<file path="src/rtl/mbist_pkg.sv">
// March C- BIST shared types: FSM states, element encoding and per-element properties.
// Combinational helpers only; no latency, no flow control.
package mbist_pkg;

    localparam int FAIL_CNT_W = 16;

    typedef enum logic [1:0] {
        ST_IDLE  = 2'd0,
        ST_RUN   = 2'd1,
        ST_DRAIN = 2'd2,
        ST_DONE  = 2'd3
    } state_t;

    typedef enum logic [2:0] {
        EL_E0 = 3'd0,
        EL_E1 = 3'd1,
        EL_E2 = 3'd2,
        EL_E3 = 3'd3,
        EL_E4 = 3'd4,
        EL_E5 = 3'd5
    } elem_t;

    // 1 = ascending address order.
    function automatic logic elem_up(elem_t e);
        return !(e == EL_E3 || e == EL_E4);
    endfunction

    function automatic logic elem_two_ops(elem_t e);
        return (e != EL_E0) && (e != EL_E5);
    endfunction

    // Two-op elements are always (read, write).
    function automatic logic op_is_write(elem_t e, logic step);
        case (e)
            EL_E0:   return 1'b1;
            EL_E5:   return 1'b0;
            default: return step;
        endcase
    endfunction

    function automatic logic write_bg(elem_t e);
        return (e == EL_E1) || (e == EL_E3);
    endfunction

    function automatic logic read_bg(elem_t e);
        return (e == EL_E2) || (e == EL_E4);
    endfunction

endpackage

</file>
<file path="src/rtl/mbist_rd_compare.sv">
// Two-stage expect pipeline aligned to the memory read latency, plus saturating fail counter
// and first-failure capture. Compares two edges after push; no backpressure.
module mbist_rd_compare
    import mbist_pkg::*;
#(
    parameter int DATA_WIDTH = 8,
    parameter int ADDR_WIDTH = 4
) (
    input  logic                  clk,
    input  logic                  rst,
    input  logic                  clear_i,
    input  logic                  push_vld_i,
    input  logic [DATA_WIDTH-1:0] push_exp_i,
    input  logic [ADDR_WIDTH-1:0] push_addr_i,
    input  elem_t                 push_elem_i,
    input  logic [DATA_WIDTH-1:0] mem_rdata_i,
    output logic                  miss_o,
    output logic [FAIL_CNT_W-1:0] fail_count_o,
    output logic [ADDR_WIDTH-1:0] fail_addr_o,
    output logic [2:0]            fail_element_o,
    output logic [DATA_WIDTH-1:0] fail_expected_o,
    output logic [DATA_WIDTH-1:0] fail_actual_o
);

    logic [1:0]            vld_q;
    logic [DATA_WIDTH-1:0] exp_q  [2];
    logic [ADDR_WIDTH-1:0] addr_q [2];
    logic [2:0]            elem_q [2];
    logic [FAIL_CNT_W-1:0] cnt_q, cnt_d;
    logic [ADDR_WIDTH-1:0] faddr_q;
    logic [2:0]            felem_q;
    logic [DATA_WIDTH-1:0] fexp_q, fact_q;

    assign miss_o = vld_q[1] && (mem_rdata_i != exp_q[1]);
    assign cnt_d  = (cnt_q == '1) ? cnt_q : cnt_q + FAIL_CNT_W'(1);

    always_ff @(posedge clk) begin
        if (rst || clear_i) begin
            vld_q   <= '0;
            exp_q   <= '{default: '0};
            addr_q  <= '{default: '0};
            elem_q  <= '{default: '0};
            cnt_q   <= '0;
            faddr_q <= '0;
            felem_q <= '0;
            fexp_q  <= '0;
            fact_q  <= '0;
        end else begin
            vld_q     <= {vld_q[0], push_vld_i};
            exp_q[0]  <= push_exp_i;
            exp_q[1]  <= exp_q[0];
            addr_q[0] <= push_addr_i;
            addr_q[1] <= addr_q[0];
            elem_q[0] <= push_elem_i;
            elem_q[1] <= elem_q[0];
            if (miss_o) begin
                cnt_q <= cnt_d;
                if (cnt_q == '0) begin
                    faddr_q <= addr_q[1];
                    felem_q <= elem_q[1];
                    fexp_q  <= exp_q[1];
                    fact_q  <= mem_rdata_i;
                end
            end
        end
    end

    assign fail_count_o    = cnt_q;
    assign fail_addr_o     = faddr_q;
    assign fail_element_o  = felem_q;
    assign fail_expected_o = fexp_q;
    assign fail_actual_o   = fact_q;

endmodule

</file>
<file path="src/rtl/mbist_march_engine.sv">
// March C- sequencer: one memory op per clock, write data one cycle ahead of its command,
// reads checked two edges after the memory samples them; done 10*CAPACITY+3 cycles after start.
module mbist_march_engine
    import mbist_pkg::*;
#(
    parameter int DATA_WIDTH = 8,
    parameter int ADDR_WIDTH = 4,
    parameter int CAPACITY   = 16
) (
    input  logic                  clk,
    input  logic                  rst,
    input  logic                  start,
    output logic                  mem_write_read,
    output logic [ADDR_WIDTH-1:0] mem_address,
    output logic [DATA_WIDTH-1:0] mem_wdata,
    input  logic [DATA_WIDTH-1:0] mem_rdata,
    output logic                  busy,
    output logic                  done,
    output logic                  pass,
    output logic [FAIL_CNT_W-1:0] fail_count,
    output logic [ADDR_WIDTH-1:0] fail_addr,
    output logic [2:0]            fail_element,
    output logic [DATA_WIDTH-1:0] fail_expected,
    output logic [DATA_WIDTH-1:0] fail_actual
);

    localparam logic [ADDR_WIDTH-1:0] LAST_ADDR = ADDR_WIDTH'(CAPACITY - 1);
    localparam logic [ADDR_WIDTH-1:0] ADDR_ONE  = ADDR_WIDTH'(1);

    state_t                state_q;
    elem_t                 elem_q, elem_d;
    logic [ADDR_WIDTH-1:0] addr_q, addr_d;
    logic                  step_q, step_d;
    logic                  last_q, last_op;
    logic                  drain_q;
    logic                  wr_q;
    logic [ADDR_WIDTH-1:0] bus_addr_q;
    elem_t                 bus_elem_q;
    logic [DATA_WIDTH-1:0] exp_q;
    logic                  rd_vld_q;
    logic [DATA_WIDTH-1:0] wdata_q, wdata_d;
    logic                  busy_q, done_q, pass_q;
    logic                  is_wr, start_ok, miss;
    logic [ADDR_WIDTH-1:0] end_addr;

    assign start_ok = start && (state_q == ST_IDLE || state_q == ST_DONE);
    assign is_wr    = op_is_write(elem_q, step_q);
    assign end_addr = elem_up(elem_q) ? LAST_ADDR : '0;
    assign wdata_d  = {DATA_WIDTH{write_bg(elem_d)}};

    // Successor of the op being issued this edge; its data goes out one cycle early.
    always_comb begin
        elem_d  = elem_q;
        addr_d  = addr_q;
        step_d  = 1'b0;
        last_op = 1'b0;
        if (elem_two_ops(elem_q) && !step_q) begin
            step_d = 1'b1;
        end else if (addr_q != end_addr) begin
            addr_d = elem_up(elem_q) ? addr_q + ADDR_ONE : addr_q - ADDR_ONE;
        end else if (elem_q == EL_E5) begin
            last_op = 1'b1;
        end else begin
            elem_d = elem_t'(elem_q + 3'd1);
            addr_d = elem_up(elem_d) ? '0 : LAST_ADDR;
        end
    end

    always_ff @(posedge clk) begin
        if (rst) begin
            state_q    <= ST_IDLE;
            elem_q     <= EL_E0;
            addr_q     <= '0;
            step_q     <= 1'b0;
            last_q     <= 1'b0;
            drain_q    <= 1'b0;
            wr_q       <= 1'b0;
            bus_addr_q <= '0;
            bus_elem_q <= EL_E0;
            exp_q      <= '0;
            rd_vld_q   <= 1'b0;
            wdata_q    <= '0;
            busy_q     <= 1'b0;
            done_q     <= 1'b0;
            pass_q     <= 1'b0;
        end else begin
            case (state_q)
                ST_IDLE, ST_DONE: begin
                    if (start_ok) begin
                        state_q <= ST_RUN;
                        busy_q  <= 1'b1;
                        done_q  <= 1'b0;
                        pass_q  <= 1'b0;
                        elem_q  <= EL_E0;
                        addr_q  <= '0;
                        step_q  <= 1'b0;
                        last_q  <= 1'b0;
                        wdata_q <= {DATA_WIDTH{write_bg(EL_E0)}};
                    end
                end
                ST_RUN: begin
                    if (last_q) begin
                        state_q  <= ST_DRAIN;
                        drain_q  <= 1'b0;
                        wr_q     <= 1'b0;
                        rd_vld_q <= 1'b0;
                    end else begin
                        wr_q       <= is_wr;
                        bus_addr_q <= addr_q;
                        bus_elem_q <= elem_q;
                        exp_q      <= {DATA_WIDTH{read_bg(elem_q)}};
                        rd_vld_q   <= !is_wr;
                        elem_q     <= elem_d;
                        addr_q     <= addr_d;
                        step_q     <= step_d;
                        last_q     <= last_op;
                        wdata_q    <= wdata_d;
                    end
                end
                ST_DRAIN: begin
                    if (drain_q) begin
                        state_q <= ST_DONE;
                        busy_q  <= 1'b0;
                        done_q  <= 1'b1;
                        // The final read is being compared on this same edge.
                        pass_q  <= (fail_count == '0) && !miss;
                    end else begin
                        drain_q <= 1'b1;
                    end
                end
                default: state_q <= ST_IDLE;
            endcase
        end
    end

    mbist_rd_compare #(
        .DATA_WIDTH (DATA_WIDTH),
        .ADDR_WIDTH (ADDR_WIDTH)
    ) u_cmp (
        .clk             (clk),
        .rst             (rst),
        .clear_i         (start_ok),
        .push_vld_i      (rd_vld_q),
        .push_exp_i      (exp_q),
        .push_addr_i     (bus_addr_q),
        .push_elem_i     (bus_elem_q),
        .mem_rdata_i     (mem_rdata),
        .miss_o          (miss),
        .fail_count_o    (fail_count),
        .fail_addr_o     (fail_addr),
        .fail_element_o  (fail_element),
        .fail_expected_o (fail_expected),
        .fail_actual_o   (fail_actual)
    );

    assign mem_write_read = wr_q;
    assign mem_address    = bus_addr_q;
    assign mem_wdata      = wdata_q;
    assign busy           = busy_q;
    assign done           = done_q;
    assign pass           = pass_q;

endmodule

</file>
<file path="config.mk">
export PLATFORM = asap7
export DESIGN_NAME = mbist_march_engine
export DESIGN_NICKNAME = d
export VERILOG_FILES = /design/src/rtl/mbist_pkg.sv /design/src/rtl/mbist_rd_compare.sv /design/src/rtl/mbist_march_engine.sv
export SDC_FILE = /design/constraint.sdc
export NUM_CORES = 1
export LEC_CHECK = 0
export BUFFER_PORTS_ARGS = -buffer_cell BUFx2_ASAP7_75t_R
export CELL_PAD_IN_SITES_DETAIL_PLACEMENT = 0
export CELL_PAD_IN_SITES_GLOBAL_PLACEMENT = 2
export CORE_MARGIN = 3
export CORE_UTILIZATION = 39
export CORNER = TC
export DETAILED_ROUTE_END_ITERATION = 12
export PLACE_DENSITY = 0.84
export SYNTH_ARGS = -nofsm -noshare
export SYNTH_HDL_FRONTEND = slang
export SYNTH_SLANG_ARGS = --single-unit
export TNS_END_PERCENT = 30
</file>
<file path="constraint.sdc">
# times in ps, capacitances in fF
create_clock -name clk -period 880 [get_ports clk]
set_input_delay 44 -clock clk [delete_from_list [all_inputs] [get_ports clk]]
set_output_delay 44 -clock clk [all_outputs]
set_load 1 [all_outputs]
</file>
# Yosys cells after proc, flatten, opt, wreduce, memory -nomap -nowiden
# Cells that the tools add are included.
dict set report classes {
  n_addsub 4
  n_eq_ne 21
  n_mux 43
  n_bitwise 2
  reduce_logical 31
}
# operator n
set ops {}
lappend ops {{4-bit 2-to-1 mux} 8}
lappend ops {{16-bit by 1-bit adder with 16-bit output (second input constant)} 1}
lappend ops {{16-bit == test (second input constant)} 1}
lappend ops {{16-bit logical NOT} 1}
lappend ops {{8-bit 2-to-1 mux} 2}
lappend ops {{8-bit one-hot mux with 2 select lines} 1}
lappend ops {{3-bit 2-to-1 mux} 5}
lappend ops {{1-bit 2-to-1 mux} 14}
lappend ops {{1-bit one-hot mux with 2 select lines} 7}
lappend ops {{3-bit by 2-bit == test with 1-bit output (second input constant)} 4}
lappend ops {{2-bit AND reduction} 5}
lappend ops {{3-bit == test (second input constant)} 3}
lappend ops {{3-bit AND reduction} 3}
lappend ops {{2-bit inequality test (second input constant)} 4}
lappend ops {{8-bit inequality test} 1}
lappend ops {{4-bit one-hot mux with 2 select lines} 1}
lappend ops {{1-bit logical OR} 6}
lappend ops {{2-bit 2-to-1 mux} 3}
lappend ops {{3-bit inequality test (second input constant)} 2}
lappend ops {{2-bit one-hot mux with 3 select lines} 1}
lappend ops {{3-bit one-hot mux with 2 select lines} 1}
lappend ops {{2-bit nonzero test} 3}
lappend ops {{1-bit logical AND} 5}
lappend ops {{5-bit AND reduction} 1}
lappend ops {{other kinds (14)} 18}
dict set report totals {
  register_bits 83
  inputBits 11
  out_inout_bits 55
  word_cells 128
}

# Longest topological paths before layout
# Gate-level depths: netlist of run 1.
dict set report logic_depth {
  word_depth 10
  ltp_mapped 8
  ltp_nobuf 7
}

# By module
# Synthesis of run 1 repeated with hierarchy kept, for this count alone.
dict set report unflattened {
  hier_cells 516
  area_unflattened_um2 67.097
}
# mod instances cells_each area_each_um2 seq_area_each_um2
set modules_own_cells {}
lappend modules_own_cells {mbist_rd_compare 1 308 41.334 20.704}
lappend modules_own_cells {mbist_march_engine 1 208 25.763 7.582}

# Worst setup path after synthesis of run 1
# No wires, ideal clock.
dict set report synth_path {
  kind {register -> register}
  from {register u_cmp.cnt_q[2], in the netlist u_cmp.fail_count_o[2]}
  to {register u_cmp.cnt_q[14], in the netlist u_cmp.fail_count_o[14]}
  setup_time_ps 20.2
  arrival_ps 315.0
  required_time_ps 859.8
  setup_slack_ps 544.8
  path_stages_with_launch 8
  n_path_buf 0
  period_less_slack_ps 335.2
  path_cell_list {DFFHQNx1 OR4x1 OR4x1 OR4x2 NAND2x2 OR5x2 OR3x2 AND3x2}
}
dict set report synth_between {
  elab_chain_cells 3
  elab_cells_between_ends 4
  cone_classes {1 x add/sub; 1 x eq/ne; 1 x bitwise; 1 x reduce/logical}
}
# element line_no
set synth_rtl {}
lappend synth_rtl {{start: declaration} mbist_rd_compare.sv:29} ;# logic [FAIL_CNT_W-1:0] cnt_q, cnt_d;
lappend synth_rtl {{start signal: assignment} mbist_rd_compare.sv:57} ;# cnt_q <= cnt_d;
lappend synth_rtl {{branches (longest 3 deep; another with 16-bit by 1-bit adder with 16-bit output)} n/a}
# Parallel ways; which one is timed is not known.
# A chain may end at the register's enable or synchronous reset.

# Worst setup path after layout of run 1
dict set report layout_path {
  from {register state_q[0]}
  to {register u_cmp.cnt_q[13], in the netlist u_cmp.fail_count_o[13]}
}
dict set report layout_between {
  elab_chain_cells 4
  elab_cells_between_ends 5
  cone_classes {1 x eq/ne; 4 x reduce/logical}
}
# element line_no
set layout_rtl {}
lappend layout_rtl {{start: declaration} mbist_march_engine.sv:30} ;# state_t state_q;
lappend layout_rtl {{start signal: assignment} mbist_march_engine.sv:71} ;# state_q <= ST_IDLE;
lappend layout_rtl {{start signal: assignment} mbist_march_engine.sv:90} ;# state_q <= ST_RUN;
lappend layout_rtl {{start signal: assignment} mbist_march_engine.sv:103} ;# state_q <= ST_DRAIN;
lappend layout_rtl {{2-bit == test or 2-bit logical NOT (tied branches)} mbist_march_engine.sv:46} ;# assign start_ok = start && (state_q == ST_IDLE || state_q == ST_DONE);
lappend layout_rtl {{1-bit logical OR *} mbist_march_engine.sv:46}
lappend layout_rtl {{1-bit logical AND *} mbist_march_engine.sv:46}
lappend layout_rtl {{1-bit logical OR *} mbist_rd_compare.sv:38} ;# if (rst || clear_i) begin
# Mark *: on every way between the ends. The rest lies on a longest branch, timed or not.

==> results of run 1 <==
## cell usage in the layout, fill, tap and decap left out, types with 7 or more instances in the layout
master / count
OA211x2: 30
INVx1: 70
OR3x1: 8
NAND2x1: 26
DFFHQNx1: 76
BUFx2: 65
NOR2x1: 21
AND3x1: 16
OR4x1: 11
BUFx4: 9
AOI21x1: 7
OAI21x1: 9
AO21x1: 28
AND2x2: 16
## cells in the mapped netlist
cell      count
OR4x2         1
OAI22x1       2
OR5x1         3
OR4x1        11
OA211x2      30
OAI21x1       9
AO221x1       1
AND3x1       16
XNOR2x2       5
AO21x1       28
XOR2x2        2
AOI21x1       7
OR3x2         4
INVx1        70
OA21x2        3
AND5x1        1
DFFHQNx1     76
NAND3x1       6
AND4x2        1
OR2x2         6
AND2x2       16
AO32x1        6
AND2x4        1
NAND2x1      26
AND3x2        2
BUFx2        33
XNOR2x1       1
NAND2x2       1
OR3x1         8
AOI211x1      3
NOR2x1       21
OR5x2         1
BUFx3         1
AND4x1        6
## cell families after synthesis
family / after synthesis / share of synthesized area
xor+xnor: 8 / 0.0253
buf+inv: 104 / 0.108
simple gates: 131 / 0.245
flops: 76 / 0.431
compound gates: 89 / 0.190
## area by class of cell
class,instances,area (um^2)
fillers,679,68.7
multi-input cells,228,23.6
flip-flops and latches,76,22.2
repair buffers,65,4.74
inverters,70,3.06
well taps,82,2.39
clock buffers,12,1.76
clock inverters,3,0.292
## routing by layer
metal	wire length, um	global-route usage	share of wire	up-vias
M2	427	0.0896	0.41	1815
M6	0	0	0	0
M5	75	0.0247	0.072	0
M7	0	0	0	-
M1	-	-	-	1431
M3	436	0.0700	0.42	146
M4	105	0.0206	0.10	47
## per-stage QoR
step	instance area [um^2]	hold WS [ps]	power, mW
finish	58.1	13.4	0.198
global route	58.1	9.42	0.203
CTS	58.1	11.3	0.199
detailed placement	56.0	49.1	0.123
global placement	56.0	49.0	0.123
floorplan	51.4	48.6	0.121
## sequential cells by signal, indices dropped and copies added (netlist names), 3 cells and up
signal and cells:
u_cmp.elem_q 6, u_cmp.fail_addr_o 4, u_cmp.fail_count_o 16, mem_address 4
u_cmp.addr_q 8, addr_q 4, u_cmp.fail_actual_o 8, u_cmp.fail_element_o 3
bus_elem_q 3, elem_q 3
## worst max-delay path, cell delays in order, from the launching register on
cell and delay [ps]:
DFFHQNx1 63, INVx1 27, NAND2x1 50, AND3x1 46
NOR2x1 88, OA211x2 90
## final timing paths
path / startpoint / to / slack [ps] / cells after the start
setup / recovery: state_q[0] / u_cmp.fail_count_o[13] / 500 / 5
hold / removal: mem_rdata[4] / u_cmp.fail_actual_o[4] / 13 / 2
setup reg to reg: state_q[0] / u_cmp.fail_count_o[13] / 500 / 5
hold reg to reg: u_cmp.addr_q[5] / u_cmp.addr_q[1] / 47 / 1
## where the power goes
part           internal [mW]  leakage, nW  switching [mW]
Clock                 0.0412         2.76          0.0379
Combinational        0.00520         37.1         0.00817
Sequential             0.104         16.7         0.00121
Total                  0.151         56.6          0.0473
==> summary.md, run 1 <==
| Metric | Value |
|---|---|
| Outcome | completed |
| GRT overflow | 0 |
| DP Cell Count | 521 |
| Die Span X | 17.5 um |
| Final core utilization | 0.458 |
| Via count | 3439 |
| Area Growth Syn to Fin | 13.0% |
| Postcts setup bufs | 0 |
| LEAKAGE | 56.6 nW |
| Fin nets | 461 |
| Place WS | 500 ps |
| Warnings from Yosys | 1 |
| Post-route antenna net violation count | 0 |
| Average routed wire per standard cell | 1.95 um |
| Seq/Total Area, Yosys | 0.431 |
| Die Span Y | 17.5 um |
| Pwr dens | 3410 nW/um^2 |
| Initial cell density of the core | 0.405 |
| DR iter-0 viols | 71 |
| Area leader, netlist | DFFHQNx1 |
| Crit start category | register |
| CTS Buf Count | 9 |
| First-pass GRT wire length | 1.63 mm |
| DRC viols | 0 |
| Worst Path Required | 939 ps |
| Slew Limit Fails | 0 |
| Setup crit end kind | register |
| Die area | 305 um^2 |
| Cell Rows | 41 |
| Inserted Diodes | 0 |
| WS Path Type | register to register |
| Total track usage | 0.0413 |
| Maximum vdd ir drop | 0.00102 V |
| Fmax | 2630 MHz |
| Worst clock skew | 3.90 ps |
| Syn Nets | 419 |
| DP HPWL | 787 um |
| Post-Layout Cell Count | 536 |
| Syn Std Cell Area | 51.4 um^2 |
| Max FO, Critical Path | 37 |
| Worst-skew pair later-pin latency | 64 ps |
| Avg Inst Size Synth | 0.126 um^2 |
| CORE AREA | 127 um^2 |
| Rel. slew slack | 0.276 |
| Via density | 6.42 |
| Placer Congestion | 0.531 |
| Post-CTS Hold Fix Bufs | 0 |
| Post-layout min period | 380 ps |
| Vias in the first global route | 3243 |
| Max-Cap Viols | 0 |
| CTS tree | done |
| Root Buffer Master | BUFx4 |
| CP arrival | 439 ps |
| Synth Instances | 408 |
| Slew @ Worst Pin | 232 ps |
| Fin. Hold Viols | 0 |
| Setup TNS | 0 ps |
| Top-Level Pins | 66 |
| Largest net degree at the start of global routing | 38 |
| Final WS setup | 500 ps |
| H-Tree Depth | 3 |
| Distinct cells, synth | 34 |
| Endpoints failing setup | 0 |
| Synth area leaders | DFFHQNx1, OA211x2, INVx1, AO21x1, BUFx2 |
| RSZ-0062 raised after global routing | no |
| PostCTS Resize Cnt | 0 |
| DR pass1 iterations | 3 |
| Share of cells above drive strength 1 | 0.337 |
| Synth Register Bits | 76 |
| Tcrit/Tclk final | 0.432 |
| DRT Wirelength | 1.04 mm |
| Clock sinks | 76 |
| Worst hold path class | input port to register |
| Max clock buf depth | 2 |
| I/O Buffers | 65 |
| CTS clk-pin slew, worst paths | 25 ps |
| Share of the synthesized area in the top cell type | 0.431 |
Note: power is estimated with default switching activity, not from simulation.
==> run 2: changes to the inputs <==
--- a/config.mk
+++ b/config.mk
@@ -5,14 +5,15 @@
 export SDC_FILE = /design/constraint.sdc
 export NUM_CORES = 1
 export LEC_CHECK = 0
+export ABC_AREA = 1
 export BUFFER_PORTS_ARGS = -buffer_cell BUFx2_ASAP7_75t_R
 export CELL_PAD_IN_SITES_DETAIL_PLACEMENT = 0
 export CELL_PAD_IN_SITES_GLOBAL_PLACEMENT = 2
 export CORE_MARGIN = 3
-export CORE_UTILIZATION = 39
+export CORE_UTILIZATION = 37
 export CORNER = TC
 export DETAILED_ROUTE_END_ITERATION = 12
-export PLACE_DENSITY = 0.84
+export PLACE_DENSITY = 0.79
 export SYNTH_ARGS = -nofsm -noshare
 export SYNTH_HDL_FRONTEND = slang
 export SYNTH_SLANG_ARGS = --single-unit
==> constraint.sdc (replaced) <==
# times in ps, capacitances in fF
create_clock -name clk -period 365 [get_ports clk]
set_input_delay 18.25 -clock clk [delete_from_list [all_inputs] [get_ports clk]]
set_output_delay 18.25 -clock clk [all_outputs]
set_load 1 [all_outputs]
==> run 2 against run 1 <==
Compared with the run above:
- global-route usage rose by 0.15 points
- via count rose by 13%
- synthesized area grew 14%
- routed wire length grew 16%
- critical path depth grew 6
- count of clock-buffer cells in the layout unchanged
- sequential power grew 150%
- clock skew grew 0.21 ps
- combinational power rose to 4.8 times the previous value
- final cell count grew 18%
- die area is 13% higher
- non-clock buffer count rose by 30
- highest routed layer unchanged
==> summary.md, run 2 <==
| Metric | Value |
|---|---|
| Register area | 22.2 um^2 (unchanged) |
| Setup crit end kind | register |
| Syn Std Cell Area | 58.7 um^2 (+14%) |
| DP HPWL | 944 um (+20%) |
| # fillers | 808 (+19%) |
| Rel. slew slack | 0.583 (+0.307) |
| Most used cell, CP | NAND2x2 |
| Placer Congestion | 0.500 (-5.9%) |
| Slew @ Worst Pin | 133 ps (-98.3 ps) |
| Sw power | 0.140 mW (+200%) |
| PostCTS Resize Cnt | 0 (unchanged) |
| Fin. Hold Viols | 0 (unchanged) |
| CP Cell Sequence | NAND2x2 > NOR2x2 > OAI21x1 > NAND2x2 > NAND2x2 > NOR2x2 > NAND2x2 > NAND2x2 > NOR2x2 > NAND2x1 > AOI21x1 |
| Max-Cap Viols | 0 (unchanged) |
| Avg Inst Size Synth | 0.127 um^2 (+0.56%) |
| Area of the multi-input gates | 30.0 um^2 (+27%) |
| Simple-gate share of the synthesized area | 0.262 (+0.0174) |
| CP max stage delay | 91 ps (about the same) |
| DR iter-0 viols | 60 (-15%) |
| Die Span X | 18.6 um (+6.4%) |
| Post-route antenna net violation count | 0 (unchanged) |
| Clock sinks | 76 (unchanged) |
| Cell Rows | 45 (+9.8%) |
| WP buf/inv | 0 (-1) |
| Gate power share | 0.123 (+0.055) |
| CORE AREA | 152 um^2 (+20%) |
| CTS Buf Count | 9 (unchanged) |
| GRT overflow | 0 (unchanged) |
| Seq/Total Area, Yosys | 0.377 (-0.0542) |
| DRC viols | 0 (unchanged) |
| Slew Limit Fails | 0 (unchanged) |
| Crit start category | register |
| Fin nets | 550 (+19%) |
| LEAKAGE | 64.6 nW (+14%) |
| Setup TNS | 0 ps (unchanged) |
| WS Path Type | register to register |
| Post-layout min period | 339 ps (-41.4 ps) |
| Share of the synthesized area in the top cell type | 0.377 (-0.0542) |
| Root Buffer Master | BUFx4 |
| Outcome | completed |
| Synth Register Bits | 76 (unchanged) |
| Seq pwr share | 0.497 (-0.036) |
| P_int | 0.384 mW (+150%) |
| Area Growth Syn to Fin | 15.7% |
| Max reg flops | 16 (unchanged) |
| DR pass1 iterations | 3 (unchanged) |
| Adder-Cell Fraction of Synth Area | 0 (unchanged) |
| Worst-skew pair later-pin latency | 65 ps (about the same) |
| Via density | 6.11 (-4.8%) |
| Total track usage | 0.0428 (+0.00152) |
| Clock power share | 0.380 (-0.019) |
| RSZ-0062 raised after global routing | no |
| Fmax | 2950 MHz (+12%) |
| Distinct cells, synth | 34 (unchanged) |
| Worst Path Required | 417 ps (-522 ps) |
| Via count | 3871 (+13%) |
| Max FO, Critical Path | 5 (-86%) |
| Largest family of logic cells by synthesized area | simple AND/OR/NAND/NOR gates |
| Most common cell after layout, fill and taps aside | BUFx2 |
| Share of cells above drive strength 1 | 0.344 (+0.00675) |
| Pwr dens | 7710 nW/um^2 (+130%) |
| Synth Instances | 464 (+14%) |
| Area leader, netlist | DFFHQNx1 |
| Synth top cells by count | DFFHQNx1, INVx1, NOR2x1 |
| Largest net degree at the start of global routing | 26 (-32%) |
| Post-synthesis xor/xnor area fraction | 0.0300 (+0.00477) |
| Most common cell in the netlist | DFFHQNx1 |
| DP Cell Count | 599 (+15%) |
| Max clock buf depth | 2 (unchanged) |
| Worst clock skew | 4.11 ps (+0.212 ps) |
| Endpoints failing setup | 0 (unchanged) |
| Synth area leaders | DFFHQNx1, NOR2x1, AOI21x1, INVx1, OA21x2 |
| Syn Nets | 475 (+13%) |
| Switching part of the total power | 0.267 (+0.0286) |
| CTS clk-pin slew, worst paths | 27 ps (+2 ps) |
| Warnings from Yosys | 1 (unchanged) |
| Post-synthesis compound-gate area fraction | 0.219 (+0.0285) |
| Initial cell density of the core | 0.386 (-0.0194) |
| Top-Level Pins | 66 (unchanged) |
| Slowest CP cell | DFFHQNx1 |
| I/O Buffers | 65 (unchanged) |
| CP arrival | 391 ps (-48 ps) |
| First-pass GRT wire length | 1.90 mm (+16%) |
| Maximum vdd ir drop | 0.00192 V (+89%) |
| Ys async rst share | 0 (unchanged) |
| Die area | 346 um^2 (+13%) |
| Die Span Y | 18.6 um (+6.4%) |
| Main synth FF type | DFFHQNx1 |
| CTS tree | done |
| Worst hold path class | input port to register |
| Average routed wire per standard cell | 1.91 um (-2.0%) |
| Inserted Diodes | 0 (unchanged) |
| Vias in the first global route | 3719 (+15%) |
| Commonest cells after routing, fill and taps aside | BUFx2, DFFHQNx1, INVx1 |
| Post-Layout Cell Count | 634 (+18%) |
| DRT Wirelength | 1.21 mm (+16%) |
| H-Tree Depth | 3 (unchanged) |
| CP top delay family | simple AND/OR/NAND/NOR gates |
| Tcrit/Tclk final | 0.928 (+0.496) |
==> run 2: tightest hold or removal path, delay by kind of cell <==
kind / cells / cell delay (ps)
buffers and inverters: 3 / 53
AO/OA/AOI/OAI: 1 / 12
==> run 2: cells by family after synthesis <==
group / after synthesis
compound gates: 109
xor+xnor: 11
simple gates: 157
buf+inv: 111
flops: 76
==> run 2: repair_timing <==
item / 4_1_cts / 5_1_grt
setup buffers: 0 / 0
hold endpoints to repair: 17 / 0
hold buffers: 19 / 0
==> run 2: per-stage QoR <==
stage,total power [mW],hold WS [ps],utilization,setup WS [ps],cell area (um^2)
after detailed placement,0.333,47.5,0.423,27.5,64.4
after CTS,0.528,2.25,0.446,26.6,67.9
after floorplan,0.320,24.8,-,63.4,58.7
after global routing,0.539,0.437,0.446,8.99,67.9
final,0.524,3.95,0.446,26.2,67.9
after global placement,0.333,47.1,0.423,35.8,64.4
==> run 2: power groups by stage <==
stage	Clock, mW	Combinational [mW]	Sequential [mW]
6_report	0.199	0.0643	0.260
5_1_grt	0.210	0.0683	0.261
4_1_cts	0.202	0.0653	0.260
3_5_place_dp	0	0.0616	0.271
3_3_place_gp	0	0.0618	0.271
2_1_floorplan	0	0.0493	0.271
==> run 2: cell type report <==
| type | instances | area share |
|---|---|---|
| Inverter | 80 | 0.0560 |
| Clock inverter | 4 | 0.00622 |
| Tap cell | 90 | 0.0386 |
| Multi-Input combinational cell | 277 | 0.442 |
| Sequential cell | 76 | 0.326 |
| Clock buffer | 12 | 0.0260 |
| Timing Repair Buffer | 95 | 0.105 |
==> run 2: layer usage <==
metal | vias up | global-route usage | routed length (um)
M6 | 0 | 0 | 0
M7 | - | 0 | 0
M5 | 0 | 0.0194 | 56
M4 | 47 | 0.0160 | 92
M3 | 133 | 0.0817 | 565
M2 | 2060 | 0.0920 | 495
M1 | 1631 | - | -
==> run 2: worst paths after layout <==
check / slack, ps / startpoint / cells after the start / endpoint
min reg2reg: 45 / u_cmp.elem_q[5] / 1 / u_cmp.elem_q[2]
min: 4 / rst / 4 / addr_q[1]
max reg2reg: 26 / elem_q[1] / 11 / addr_q[1]
max: 26 / elem_q[1] / 11 / addr_q[1]
